**config.mk**
```make
export PLATFORM = ihp-sg13g2
export DESIGN_NAME = sd_init_sequencer
export DESIGN_NICKNAME = d
export VERILOG_FILES = /design/src/rtl/sd_init_sequencer.sv
export SDC_FILE = /design/constraint.sdc
export NUM_CORES = 1
export LEC_CHECK = 0
export ABC_AREA = 0
export BUFFER_PORTS_ARGS = -buffer_cell sg13g2_buf_4
export CAP_MARGIN = 15
export CORE_AREA = 25 25 131 134
export CTS_CLUSTER_DIAMETER = 60
export DETAILED_ROUTE_END_ITERATION = 10
export DIE_AREA = 0 0 156 159
export PLACE_DENSITY_LB_ADDON = 0.05
export SLEW_MARGIN = 20
export SYNTH_ARGS = -nofsm -noshare
export SYNTH_HDL_FRONTEND = slang
export SYNTH_SLANG_ARGS = --single-unit
```
**constraint.sdc**
```tcl
create_clock -name clk -period 2.1 [get_ports clk]
set_input_delay 0 -clock clk [delete_from_list [all_inputs] [get_ports clk]]
set_output_delay 0 -clock clk [all_outputs]
set_load 0.01 [all_outputs]
```
**src/rtl/sd_init_sequencer.sv**
```systemverilog
// SD card identification/initialization sequencer: CMD0, CMD8, CMD55/ACMD41 poll, CMD2, CMD3, CMD7.
// Latency: POWERUP_CYCLES idle before CMD0; each command waits for its response; POLL_GAP idle between busy polls.
// Backpressure: cmd_valid and its fields are held stable until cmd_ready; responses are only sampled while waiting.
// Optional: define SD_INIT_WIDE_BUS_EN to append CMD55 + ACMD6 (4-bit bus) after CMD7 and add the bus_4bit output.
module sd_init_sequencer #(
    parameter int POWERUP_CYCLES   = 8192,
    parameter int POLL_GAP         = 16384,
    parameter int ACMD41_MAX_TRIES = 1000
) (
    input  logic        clk,
    input  logic        reset,
    input  logic        start,
    output logic        cmd_valid,
    input  logic        cmd_ready,
    output logic [5:0]  cmd_index,
    output logic [31:0] cmd_arg,
    output logic [1:0]  cmd_resp_type,
    input  logic        resp_valid,
    input  logic        resp_timeout,
    input  logic        resp_crc_err,
    input  logic [31:0] resp_data,
    output logic        busy,
    output logic        init_done,
    output logic        init_error,
    output logic [2:0]  err_code,
    output logic [15:0] rca,
    output logic        sd_hc,
    output logic        clk_fast
`ifdef SD_INIT_WIDE_BUS_EN
    ,
    output logic        bus_4bit
`endif
);

    localparam int TW   = $clog2(ACMD41_MAX_TRIES + 1);
    localparam int CMAX = (POWERUP_CYCLES > POLL_GAP) ? POWERUP_CYCLES : POLL_GAP;
    localparam int CW   = $clog2(CMAX + 1);

    localparam logic [3:0] S_IDLE   = 4'd0;
    localparam logic [3:0] S_PWRUP  = 4'd1;
    localparam logic [3:0] S_CMD0   = 4'd2;
    localparam logic [3:0] S_CMD8   = 4'd3;
    localparam logic [3:0] S_CMD55  = 4'd4;
    localparam logic [3:0] S_ACMD41 = 4'd5;
    localparam logic [3:0] S_GAP    = 4'd6;
    localparam logic [3:0] S_CMD2   = 4'd7;
    localparam logic [3:0] S_CMD3   = 4'd8;
    localparam logic [3:0] S_CMD7   = 4'd9;
`ifdef SD_INIT_WIDE_BUS_EN
    localparam logic [3:0] S_CMD55W = 4'd10;
    localparam logic [3:0] S_ACMD6  = 4'd11;
`endif
    localparam logic [3:0] S_DONE   = 4'd12;
    localparam logic [3:0] S_ERROR  = 4'd13;

    logic [3:0]    state;
    logic          waiting;   // handshake done, awaiting response (or one dead cycle for type-0)
    logic [CW-1:0] cnt;       // shared by power-up and poll-gap delays
    logic [TW-1:0] tries;
    logic [TW-1:0] tries_inc;
    logic          v2;        // card answered CMD8 correctly
    logic          is_cmd;
    logic          unused_resp;

    assign tries_inc   = tries + TW'(1);
    assign unused_resp = ^resp_data[15:12];

    // Command fields decoded from the current state; all zero outside command states
    always_comb begin
        is_cmd        = 1'b1;
        cmd_index     = 6'd0;
        cmd_arg       = 32'h0;
        cmd_resp_type = 2'd0;
        case (state)
            S_CMD0:   ;
            S_CMD8:   begin cmd_index = 6'd8;  cmd_arg = 32'h0000_01AA; cmd_resp_type = 2'd1; end
            S_CMD55:  begin cmd_index = 6'd55; cmd_arg = {rca, 16'h0};  cmd_resp_type = 2'd1; end
            S_ACMD41: begin
                cmd_index     = 6'd41;
                cmd_arg       = v2 ? 32'h4030_0000 : 32'h0030_0000;
                cmd_resp_type = 2'd1;
            end
            S_CMD2:   begin cmd_index = 6'd2;  cmd_resp_type = 2'd2; end
            S_CMD3:   begin cmd_index = 6'd3;  cmd_resp_type = 2'd1; end
            S_CMD7:   begin cmd_index = 6'd7;  cmd_arg = {rca, 16'h0};  cmd_resp_type = 2'd1; end
`ifdef SD_INIT_WIDE_BUS_EN
            S_CMD55W: begin cmd_index = 6'd55; cmd_arg = {rca, 16'h0};  cmd_resp_type = 2'd1; end
            S_ACMD6:  begin cmd_index = 6'd6;  cmd_arg = 32'h0000_0002; cmd_resp_type = 2'd1; end
`endif
            default:  is_cmd = 1'b0;
        endcase
        cmd_valid = is_cmd && !waiting;
    end

    // Status outputs follow the state directly so reset clears them immediately
    assign busy       = (state != S_IDLE) && (state != S_DONE) && (state != S_ERROR);
    assign init_done  = (state == S_DONE);
    assign clk_fast   = (state == S_DONE);
    assign init_error = (state == S_ERROR);
`ifdef SD_INIT_WIDE_BUS_EN
    assign bus_4bit   = (state == S_DONE);
`endif

    // Sequence state, delay counters and latched card parameters
    always_ff @(posedge clk or negedge reset) begin
        if (!reset) begin
            state    <= S_IDLE;
            waiting  <= 1'b0;
            cnt      <= '0;
            tries    <= '0;
            v2       <= 1'b0;
            err_code <= 3'd0;
            rca      <= 16'h0;
            sd_hc    <= 1'b0;
        end else begin
            case (state)
                S_IDLE, S_DONE, S_ERROR: begin
                    if (start) begin
                        state    <= S_PWRUP;
                        waiting  <= 1'b0;
                        cnt      <= '0;
                        tries    <= '0;
                        v2       <= 1'b0;
                        err_code <= 3'd0;
                        rca      <= 16'h0;
                        sd_hc    <= 1'b0;
                    end
                end
                S_PWRUP: begin
                    if (cnt == CW'(POWERUP_CYCLES - 1)) begin
                        state   <= S_CMD0;
                        waiting <= 1'b0;
                    end else begin
                        cnt <= cnt + CW'(1);
                    end
                end
                S_GAP: begin
                    if (cnt == CW'(POLL_GAP - 1)) begin
                        state   <= S_CMD55;
                        waiting <= 1'b0;
                    end else begin
                        cnt <= cnt + CW'(1);
                    end
                end
                default: begin
                    if (!waiting) begin
                        if (cmd_ready) waiting <= 1'b1;
                    end else if (cmd_resp_type == 2'd0) begin
                        // CMD0 has no response: one idle cycle, then CMD8
                        state   <= S_CMD8;
                        waiting <= 1'b0;
                    end else if (resp_timeout) begin
                        waiting <= 1'b0;
                        if (state == S_CMD8) begin
                            // No answer to CMD8 means a v1 card: standard capacity only
                            v2    <= 1'b0;
                            sd_hc <= 1'b0;
                            state <= S_CMD55;
                        end else begin
                            state    <= S_ERROR;
                            err_code <= 3'd5;
                        end
                    end else if (resp_valid) begin
                        waiting <= 1'b0;
                        // R3 (ACMD41) has no meaningful CRC, so its CRC flag is ignored
                        if (resp_crc_err && state != S_ACMD41) begin
                            state    <= S_ERROR;
                            err_code <= 3'd4;
                        end else begin
                            case (state)
                                S_CMD8: begin
                                    if (resp_data[11:0] != 12'h1AA) begin
                                        state    <= S_ERROR;
                                        err_code <= 3'd2;
                                    end else begin
                                        v2    <= 1'b1;
                                        state <= S_CMD55;
                                    end
                                end
                                S_CMD55: state <= S_ACMD41;
                                S_ACMD41: begin
                                    if (resp_data[31]) begin
                                        sd_hc <= v2 & resp_data[30];
                                        state <= S_CMD2;
                                    end else begin
                                        tries <= tries_inc;
                                        if (tries_inc == TW'(ACMD41_MAX_TRIES)) begin
                                            state    <= S_ERROR;
                                            err_code <= 3'd3;
                                        end else begin
                                            state <= S_GAP;
                                            cnt   <= '0;
                                        end
                                    end
                                end
                                S_CMD2: state <= S_CMD3;
                                S_CMD3: begin
                                    rca   <= resp_data[31:16];
                                    state <= S_CMD7;
                                end
`ifdef SD_INIT_WIDE_BUS_EN
                                S_CMD7:   state <= S_CMD55W;
                                S_CMD55W: state <= S_ACMD6;
                                S_ACMD6:  state <= S_DONE;
`else
                                S_CMD7:   state <= S_DONE;
`endif
                                default:  state <= S_ERROR;
                            endcase
                        end
                    end
                end
            endcase
        end
    end

endmodule

```
After elaboration in Yosys (flattened, before gate mapping). Index checks and enable logic that the tools add are counted. W data, S select, Z words.

Register bits: 51. Output and inout port bits: 65. Word-level logic and storage cells: 171.

Add/sub/neg operators: 2. Equality and inequality tests: 39. Mux-type cells: 86. Bitwise logic cells: 2. Reductions and logical operators: 34.

Operator list (count): $mux W15 (11); $mux W16 (7); $pmux W32 S3 (1); $mux W10 (8); $mux W4 (12); $pmux W15 S3 (1); $pmux W6 S6 (1); $pmux W16 S2 (1); $mux W31 (1); $mux W3 (10); $mux W1 (24); $ne A4 B1 Y1 const B (6); $pmux W4 S6 (1); $pmux W10 S2 (1); $reduce_and A9 Y1 (2); $eq A4 B3 Y1 const B (4); $eq A4 B4 Y1 const B (4); $reduce_and A8 Y1 (2); $reduce_bool A4 Y1 (4); $add A15 B1 Y15 const B (1); $eq A15 B13 Y1 const B (1); $eq A15 B14 Y1 const B (1); $ne A12 B9 Y1 const B (1); $pmux W3 S2 (2); other kinds (33) (56).

Longest topological paths before layout. Gate-level depths: netlist of run 1.

Depth in word-level cells: 11. Gate-level depth with buffers: 10.

Worst setup path before layout of run 1. OpenSTA, ideal clock, no wires.

Path kind: register -> register. Start point: register state[1]. End point: register cnt[14]. Arrival time: 1.170 ns. Required time: 1.983 ns. Slack: 0.813 ns. Cell stages (with the launch flop): 10. Buffers on the path: 3. Cell sequence: dfrbpq_1 -> buf_4 -> nor2b_1 -> nand2_1 -> a21o_1 -> buf_2 -> a21o_1 -> buf_2 -> nor4_1 -> a21o_1.

Word-level cells in the longest chain between the ends: 6. Elaborated cells between the ends (all ways): 30.

RTL lines: start, declared (line 56) `logic [3:0] state;`; start signal, assigned (line 107) `state <= S_IDLE;`; start signal, assigned (line 119) `state <= S_PWRUP;`; start signal, assigned (line 131) `state <= S_CMD0;`; $eq A4 B2 Y1, or another cell as far along (line 74) `case (state)`; $reduce_or A5 Y1 (no line); $pmux W2 S2 (line 74); $logic_not A2 Y1 (line 148) `end else if (cmd_resp_type == 2'd0) begin`; $ne A4 B1 Y1 (no line); $reduce_and A11 Y1 (no line); end signal, assigned (line 134) `cnt <= cnt + CW'(1);`; end signal, assigned (line 142) `cnt <= cnt + CW'(1);`; end, declared (line 58) `logic [CW-1:0] cnt;`.

Several ways; a longest one is shown, not always the timed one. A chain may end at the register's enable or synchronous reset.

Final worst setup path of run 1.
Start point: register state[0]. End point: register cnt[4].

The elaborated chain is that of the path after synthesis.

==> run summary, run 1 <==
=================================================================================
Result of the run                                                    finished clean
Post-CTS sizing                                                                 0
Slew Limit Fails                                                                0
Share of total power in combinational logic                                 48.5%
Number of port buffers                                                         88
Synthesized flop and latch total                                               51
Synthesized netlist cell count                                                451
Number of tapcells                                                              0
Setup-failing EPs final                                                         0
Register clock-pin slew on the reported worst setup and hold paths        0.06 ns
Max-capacitance violation count                                                 0
Maximum fanout along the worst path                                             8
Most frequently used flop master after synthesis                     sg13g2_dfrbpq_1
Core area                                                               11130 um2
Synthesized area                                                         6398 um2
Post-synth top area cell                                             sg13g2_dfrbpq_1
RSZ-0062 raised after global routing                                        false
Routed wire per std cell                                                 27.24 um
Remaining routing DRC violations                                                0
Clock tree buffer depth                                                         2
Vert. Die Dim                                                              159 um
Hold violation count in the final report                                        0
Placed wire-length estimate                                              12740 um
Synth cell count leaders                                             sg13g2_dfrbpq_1 (51), sg13g2_nand2_1 (36), sg13g2_o21ai_1 (36)
Cell at the root of the clock tree                                   sg13g2_buf_4
Length of the first detailed-routing pass in iterations                         5
Starting Density                                                           57.50%
Highest Clock Rate                                                      565.5 MHz
Row cnt                                                                        28
Post-CTS Setup Repair Bufs                                                      0
CTS tree                                                                     done
Via count of the first global-routing pass                                   3515
Share of post-route cells with drive strength above 1                      19.01%
Clock buffers created by TritonCTS                                              9
Worst Path Arrival                                                        1.89 ns
Part of the total power dissipated in sequential elements                   43.1%
DR iter-0 viols                                                               361
Detailed Route WL                                                        15470 um
Hold crit path type                                                     in -> reg
Post-Place Worst Slack                                                  0.3782 ns
Library cell with the highest instance count after synthesis         sg13g2_dfrbpq_1
CP Launch Type                                                           register
Die Width                                                                  156 um
Count of nets after finishing                                                 604
Sequential cell area fraction in the yosys report                          39.06%
Number of cells on the worst hold path                                          3
Least-Margin Pin Slew                                                   0.3995 ns
Path type of the worst setup path                                      reg -> reg
Number of warnings reported in the yosys synthesis log                          1
Deepest level of the CTS H-tree                                                 3
Antenna violations before repair                                                0
Number of antenna-violating nets in the routed design                           0
Num Clock Sinks                                                                51
I/O pin count                                                                 104
Worst Clk Skew                                                         0.01273 ns
Total negative slack                                                         0 ns
Area share of the leading cell type in the synthesized netlist             39.06%
Number of max-fanout violations in the final report                             0
Critical Path Sink Type                                                  register
Power density relative to cell area                                  579.4 nW/um2
Clock insertion delay at the later pin of the skew report                 0.24 ns
Count of cells along the worst register-to-register path                        9
Final worst-path setup slack                                            0.3316 ns
Min Tclk post-route                                                      1.768 ns
Max IR drop VDD                                                          7.709 mV
Total routing usage reported by global routing                             8.474%
GP Congestion                                                              0.5784
Vias after detailed routing                                                  3629
Cell variety after synth                                                       36
Switching Share                                                            35.08%
Post-route fraction of the period consumed by the critical path            84.21%
Critical path data required time                                          2.22 ns
Biggest area contributors in the synthesized netlist                 sg13g2_dfrbpq_1 (39%), sg13g2_mux2_1 (5.1%), sg13g2_o21ai_1 (5.1%)
Remaining Overflow, GRT                                                         0
First-pass GRT wire length                                               24060 um
Number of inserted diodes                                                       0
Die footprint                                                           24800 um2
Internal Pwr Total                                                       2.982 mW
Relative slew slack                                                        84.07%
Mean cell area of the mapped netlist                                    14.19 um2
Share of power burned in the clock network                                   8.4%
Post-CTS Hold Buffers                                                           3
Layout Area Growth over Synthesis                                          23.94%
Vias per inst                                                               6.389
Placed Cells                                                                  544
Switching Power                                                          1.611 mW
Maximum number of pins on one net before global-route repair                    9
Post-route non-filler standard cell count                                     568
Leakage power summed over all cells                                      257.0 nW
=================================================================================
## final timing paths
check	from	to	slack, ns
max reg2reg	state[0]$_DFFE_PN0P_	cnt[4]$_DFFE_PN0P_	0.33
max	state[0]$_DFFE_PN0P_	cnt[4]$_DFFE_PN0P_	0.33
max in group asynchronous	reset	rca[6]$_DFFE_PN0P_	1.14
min in group asynchronous	reset	tries[1]$_DFFE_PN0P_	0.34
min	resp_data[26]	rca[10]$_DFFE_PN0P_	0.02
min reg2reg	v2$_DFFE_PN0P_	v2$_DFFE_PN0P_	0.31
## cells by family after synthesis
group	count (synthesis)	synth area share, %
flops	51	39.06
mux	18	5.105
compound gates	101	16.39
simple gates	209	29.98
buf+inv	69	8.906
xor+xnor	2	0.4538
other cells	1	0.1134
## power groups by stage
stage          logic, mW  clock network [mW]  registers (mW)
2_1_floorplan       1.41                   0            1.97
3_3_place_gp        2.14                   0            1.98
3_5_place_dp        2.19                   0            2.00
4_1_cts             2.20               0.392            1.98
5_1_grt             2.46               0.428            2.02
6_report            2.23               0.384            1.98
## flip-flops by register name, indices dropped and copies added, names as in the netlist
signal    count
cnt          15
err_code      3
rca          16
sd_hc         1
state         4
tries        10
v2            1
waiting       1
## critical path, stage by stage (launching register included)
cell and delay [ns]:
sg13g2_dfrbpq_1 0.25, sg13g2_buf_1 0.16, sg13g2_buf_1 0.20, sg13g2_nand2b_1 0.15, sg13g2_nor4_1 0.13, sg13g2_a221oi_1 0.11
sg13g2_a221oi_1 0.25, sg13g2_buf_1 0.20, sg13g2_o21ai_1 0.08, sg13g2_a21o_1 0.13
## final cells by class
type / count / area [um2]
Multi-Input combinational cell: 330 / 3322
Fill cell: 523 / 3197
Sequential cell: 51 / 2498
Timing Repair Buffer: 140 / 1751
Clock buffer: 9 / 130.6
Inverter: 22 / 119.8
Tie cell: 11 / 79.83
Clock inverter: 5 / 27.22
## stage by stage
step	util, %	hold WS, ns	power [mW]	instance area (um2)
final	71.27	0.01958	4.594	7929
after global routing	71.27	0.002290	4.907	7929
after CTS	70.24	0.002452	4.579	7815
after detailed placement	68.38	0.1883	4.190	7608
after global placement	68.38	0.1849	4.123	7608
after floorplan	-	0.09701	3.372	6470
## placed cells by master, fill, tap and decap left out, types with 7 or more instances in the layout
master                count
sg13g2_a21o_1            18
sg13g2_a21oi_1           28
sg13g2_a22oi_1           10
sg13g2_and2_1            34
sg13g2_buf_1             39
sg13g2_buf_4             97
sg13g2_dfrbpq_1          51
sg13g2_dlygate4sd3_1     10
sg13g2_inv_1             27
sg13g2_mux2_1            18
sg13g2_nand2_1           36
sg13g2_nand2b_1          17
sg13g2_nand3_1           19
sg13g2_nand4_1            9
sg13g2_nor2_1            30
sg13g2_nor2b_1            7
sg13g2_nor3_1            18
sg13g2_nor4_1             8
sg13g2_o21ai_1           36
sg13g2_or2_1              7
sg13g2_tielo             11
## metal layers
layer | global-route usage (%) | vias up | wire length [um]
Metal1 | - | 1807 | -
Metal5 | 0 | - | 41
Metal4 | 0.03600 | 4 | 721
Metal3 | 13.18 | 148 | 6975
Metal2 | 21.51 | 1670 | 7735
(Power assumes the default switching activity.)
==> inputs of run 2 (changes only) <==
--- a/config.mk
+++ b/config.mk
@@ -8,10 +8,10 @@
 export ABC_AREA = 0
 export BUFFER_PORTS_ARGS = -buffer_cell sg13g2_buf_4
 export CAP_MARGIN = 15
-export CORE_AREA = 25 25 131 134
+export CORE_AREA = 25 25 134 137
 export CTS_CLUSTER_DIAMETER = 60
 export DETAILED_ROUTE_END_ITERATION = 10
-export DIE_AREA = 0 0 156 159
+export DIE_AREA = 0 0 159 162
 export PLACE_DENSITY_LB_ADDON = 0.05
 export SLEW_MARGIN = 20
 export SYNTH_ARGS = -nofsm -noshare
==> constraint.sdc (replaced) <==
create_clock -name clk -period 1.7 [get_ports clk]
set_input_delay 0 -clock clk [delete_from_list [all_inputs] [get_ports clk]]
set_output_delay 0 -clock clk [all_outputs]
set_load 0.01 [all_outputs]
==> run 2 against run 1 <==
  * Worst hold slack better by 0.0020 ns
  * Register-to-register slack worse by 0.25 ns
  * Sequential power up 24%
  * Utilization down 3.7 points
  * Flip-flop and latch count unchanged
  * Fmax up 9.5%
  * Largest power group unchanged
  * Routed wire length about the same
  * Final cell count up 1.8%
  * Global-route usage down 0.34 points
  * Via count down 1.9%
  * Worst setup slack worse by 0.25 ns
  * Critical endpoint is now err_code[2]$_DFFE_PN0P_
  * Sequential share of layout area down 0.41 points
==> run summary, run 2 (same netlist as run 1, synthesis figures left out) <==
=================================================================================
Register area                                                            2498 um2   unchanged
Number of antenna-violating nets in the routed design                           0   unchanged
Via count of the first global-routing pass                                   3578   +1.8%
Number of tapcells                                                              0   unchanged
Antenna violations before repair                                                0   unchanged
Max-capacitance violation count                                                 0   unchanged
Post-route non-filler standard cell count                                     578   +1.8%
Share of post-route cells with drive strength above 1                      20.59%   +1.6 points
Placed wire-length estimate                                              12630 um   -0.81%
Routed wire per std cell                                                 26.76 um   -1.7%
Biggest registers after layout                                       rca: 16 flops, cnt: 15 flops, tries: 10 flops
Layout Area Growth over Synthesis                                          25.58%
Row cnt                                                                        29   +3.6%
Hold violation count in the final report                                        0   unchanged
Detailed Route WL                                                        15470 um   about the same
CP Launch Type                                                           register
Cell at the root of the clock tree                                   sg13g2_buf_4
Most common library cell in the layout ignoring fill and taps        sg13g2_buf_4
Critical path data required time                                          1.82 ns   -0.40 ns
Final worst-path setup slack                                           0.08450 ns   -0.2471 ns
Clock buffers created by TritonCTS                                              9   unchanged
Num Clock Sinks                                                                51   unchanged
First-pass GRT wire length                                               24290 um   +0.99%
Largest register by flop count                                                rca
Min Tclk post-route                                                      1.615 ns   -0.1529 ns
CTS tree                                                                     done
GP Congestion                                                              0.5838   +0.93%
Number of port buffers                                                         88   unchanged
Starting Density                                                           53.80%   -3.7 points
Post-Place Worst Slack                                                  0.1587 ns   -0.2196 ns
Hold crit path type                                                     in -> reg
Remaining Overflow, GRT                                                         0   unchanged
DR iter-0 viols                                                               243   -33%
Multi-input logic area                                                   3338 um2   +0.49%
Fillcell total                                                                606   +16%
Number of inserted diodes                                                       0   unchanged
Critical Path Sink Type                                                  register
Total routing usage reported by global routing                             8.138%   -0.34 points
Leakage power summed over all cells                                      292.6 nW   +14%
Deepest level of the CTS H-tree                                                 3   unchanged
Maximum fanout along the worst path                                             8   unchanged
Number of max-fanout violations in the final report                             0   unchanged
Vias after detailed routing                                                  3560   -1.9%
Die footprint                                                           25760 um2   +3.8%
Setup-failing EPs final                                                         0   unchanged
Total non-filler cell area in the finished layout                        8034 um2   +1.3%
Max IR drop VDD                                                          5.714 mV   -26%
Count of nets after finishing                                                 614   +1.7%
Register clock-pin slew on the reported worst setup and hold paths        0.06 ns   about the same
Worst Path Arrival                                                        1.73 ns   -0.16 ns
Path type of the worst setup path                                      reg -> reg
Vias per inst                                                               6.159   -3.6%
Post-route fraction of the period consumed by the critical path            95.03%   +11 points
I/O pin count                                                                 104   unchanged
Clock insertion delay at the later pin of the skew report                 0.24 ns   about the same
Result of the run                                                    finished clean
Placed Cells                                                                  551   +1.3%
Die Width                                                                  159 um   +1.9%
Most frequent cells in the layout                                    sg13g2_buf_4 (97), sg13g2_dfrbpq_1 (51), sg13g2_buf_1 (41), sg13g2_nand2_1 (36), sg13g2_o21ai_1 (36)
Length of the first detailed-routing pass in iterations                         4   -1
Largest register FFs                                                           16   unchanged
Power density relative to cell area                                  714.9 nW/um2   +23%
Highest Clock Rate                                                      619.0 MHz   +9.5%
Vert. Die Dim                                                              162 um   +1.9%
Least-Margin Pin Slew                                                   0.3471 ns   -0.05238 ns
Slew Limit Fails                                                                0   unchanged
Relative slew slack                                                        86.16%   +2.1 points
Remaining routing DRC violations                                                0   unchanged
Clock tree buffer depth                                                         2   unchanged
Core area                                                               11890 um2   +6.9%
Worst Clk Skew                                                         0.01572 ns   +0.002994 ns
Cell area reported after detailed placement                              7668 um2   +0.79%
Maximum number of pins on one net before global-route repair                    9   unchanged
=================================================================================
[run 2: changes by cell type in the layout (fill, tap and decap cells not counted), sizes merged]
cell,change
buf,+10
[run 2: path summary, 6_finish.rpt]
check                                          start                       to  slack, ns  depth (start not counted)
worst min register to register     sd_hc$_DFFE_PN0P_        sd_hc$_DFFE_PN0P_       0.32                          2
min in group asynchronous                      reset     tries[7]$_DFFE_PN0P_       0.32                          2
max in group asynchronous                      reset      rca[14]$_DFFE_PN0P_       0.85                          4
worst max register to register  state[3]$_DFFE_PN0P_  err_code[2]$_DFFE_PN0P_       0.08                          9
worst min-delay path                   resp_data[20]       rca[4]$_DFFE_PN0P_       0.02                          3
worst max-delay path            state[3]$_DFFE_PN0P_  err_code[2]$_DFFE_PN0P_       0.08                          9
[run 2: critical path, cell delays in order, from the launching register on]
cell             delay, ns
sg13g2_dfrbpq_1       0.23
sg13g2_buf_2          0.14
sg13g2_buf_2          0.13
sg13g2_and2_1         0.11
sg13g2_nor3_1         0.05
sg13g2_or3_1          0.17
sg13g2_a221oi_1       0.24
sg13g2_nand3_1        0.16
sg13g2_buf_2          0.12
sg13g2_mux2_1         0.13
[run 2: layout make-up]
class	instances	area share, %
clock inverter	5	0.3388
sequential	51	31.10
tie	11	0.9937
clock buffer	9	1.626
timing repair buffer	150	22.88
inverter	22	1.513
multi-input combinational	330	41.55
[run 2: power by group]
part	internal (mW)	switching, mW
registers	2.20	0.249
logic	1.32	1.48
clock network	0.205	0.287
[run 2: metal layers]
| metal | vias up | part of all wire (%) | global-route usage [%] | wire, um |
|---|---|---|---|---|
| Metal1 | 1822 | - | - | - |
| Metal2 | 1641 | 49 | 19.37 | 7552 |
| Metal3 | 97 | 47 | 13.67 | 7344 |
| Metal4 | 0 | 3.7 | 0.1756 | 573 |
| Metal5 | - | 0 | 0 | 0 |
[run 2: repair_timing]
action / CTS / global route
hold endpoints to repair: 4 / 6
hold buffers: 4 / 6
setup buffers: 0 / 3
resized for setup: 0 / 4
setup endpoints to repair: 0 / 26
[run 2: stage by stage]
step / util (%) / hold slack, ns / power, mW / TNS (ns)
2_1_floorplan: - / 0.09701 / 4.166 / 0
3_3_place_gp: 64.48 / 0.1754 / 5.139 / 0
3_5_place_dp: 64.48 / 0.1775 / 5.202 / 0
4_1_cts: 66.36 / 0.001700 / 5.710 / 0
5_1_grt: 67.56 / -0.001108 / 6.125 / -0.0006122
6_report: 67.56 / 0.02158 / 5.743 / 0
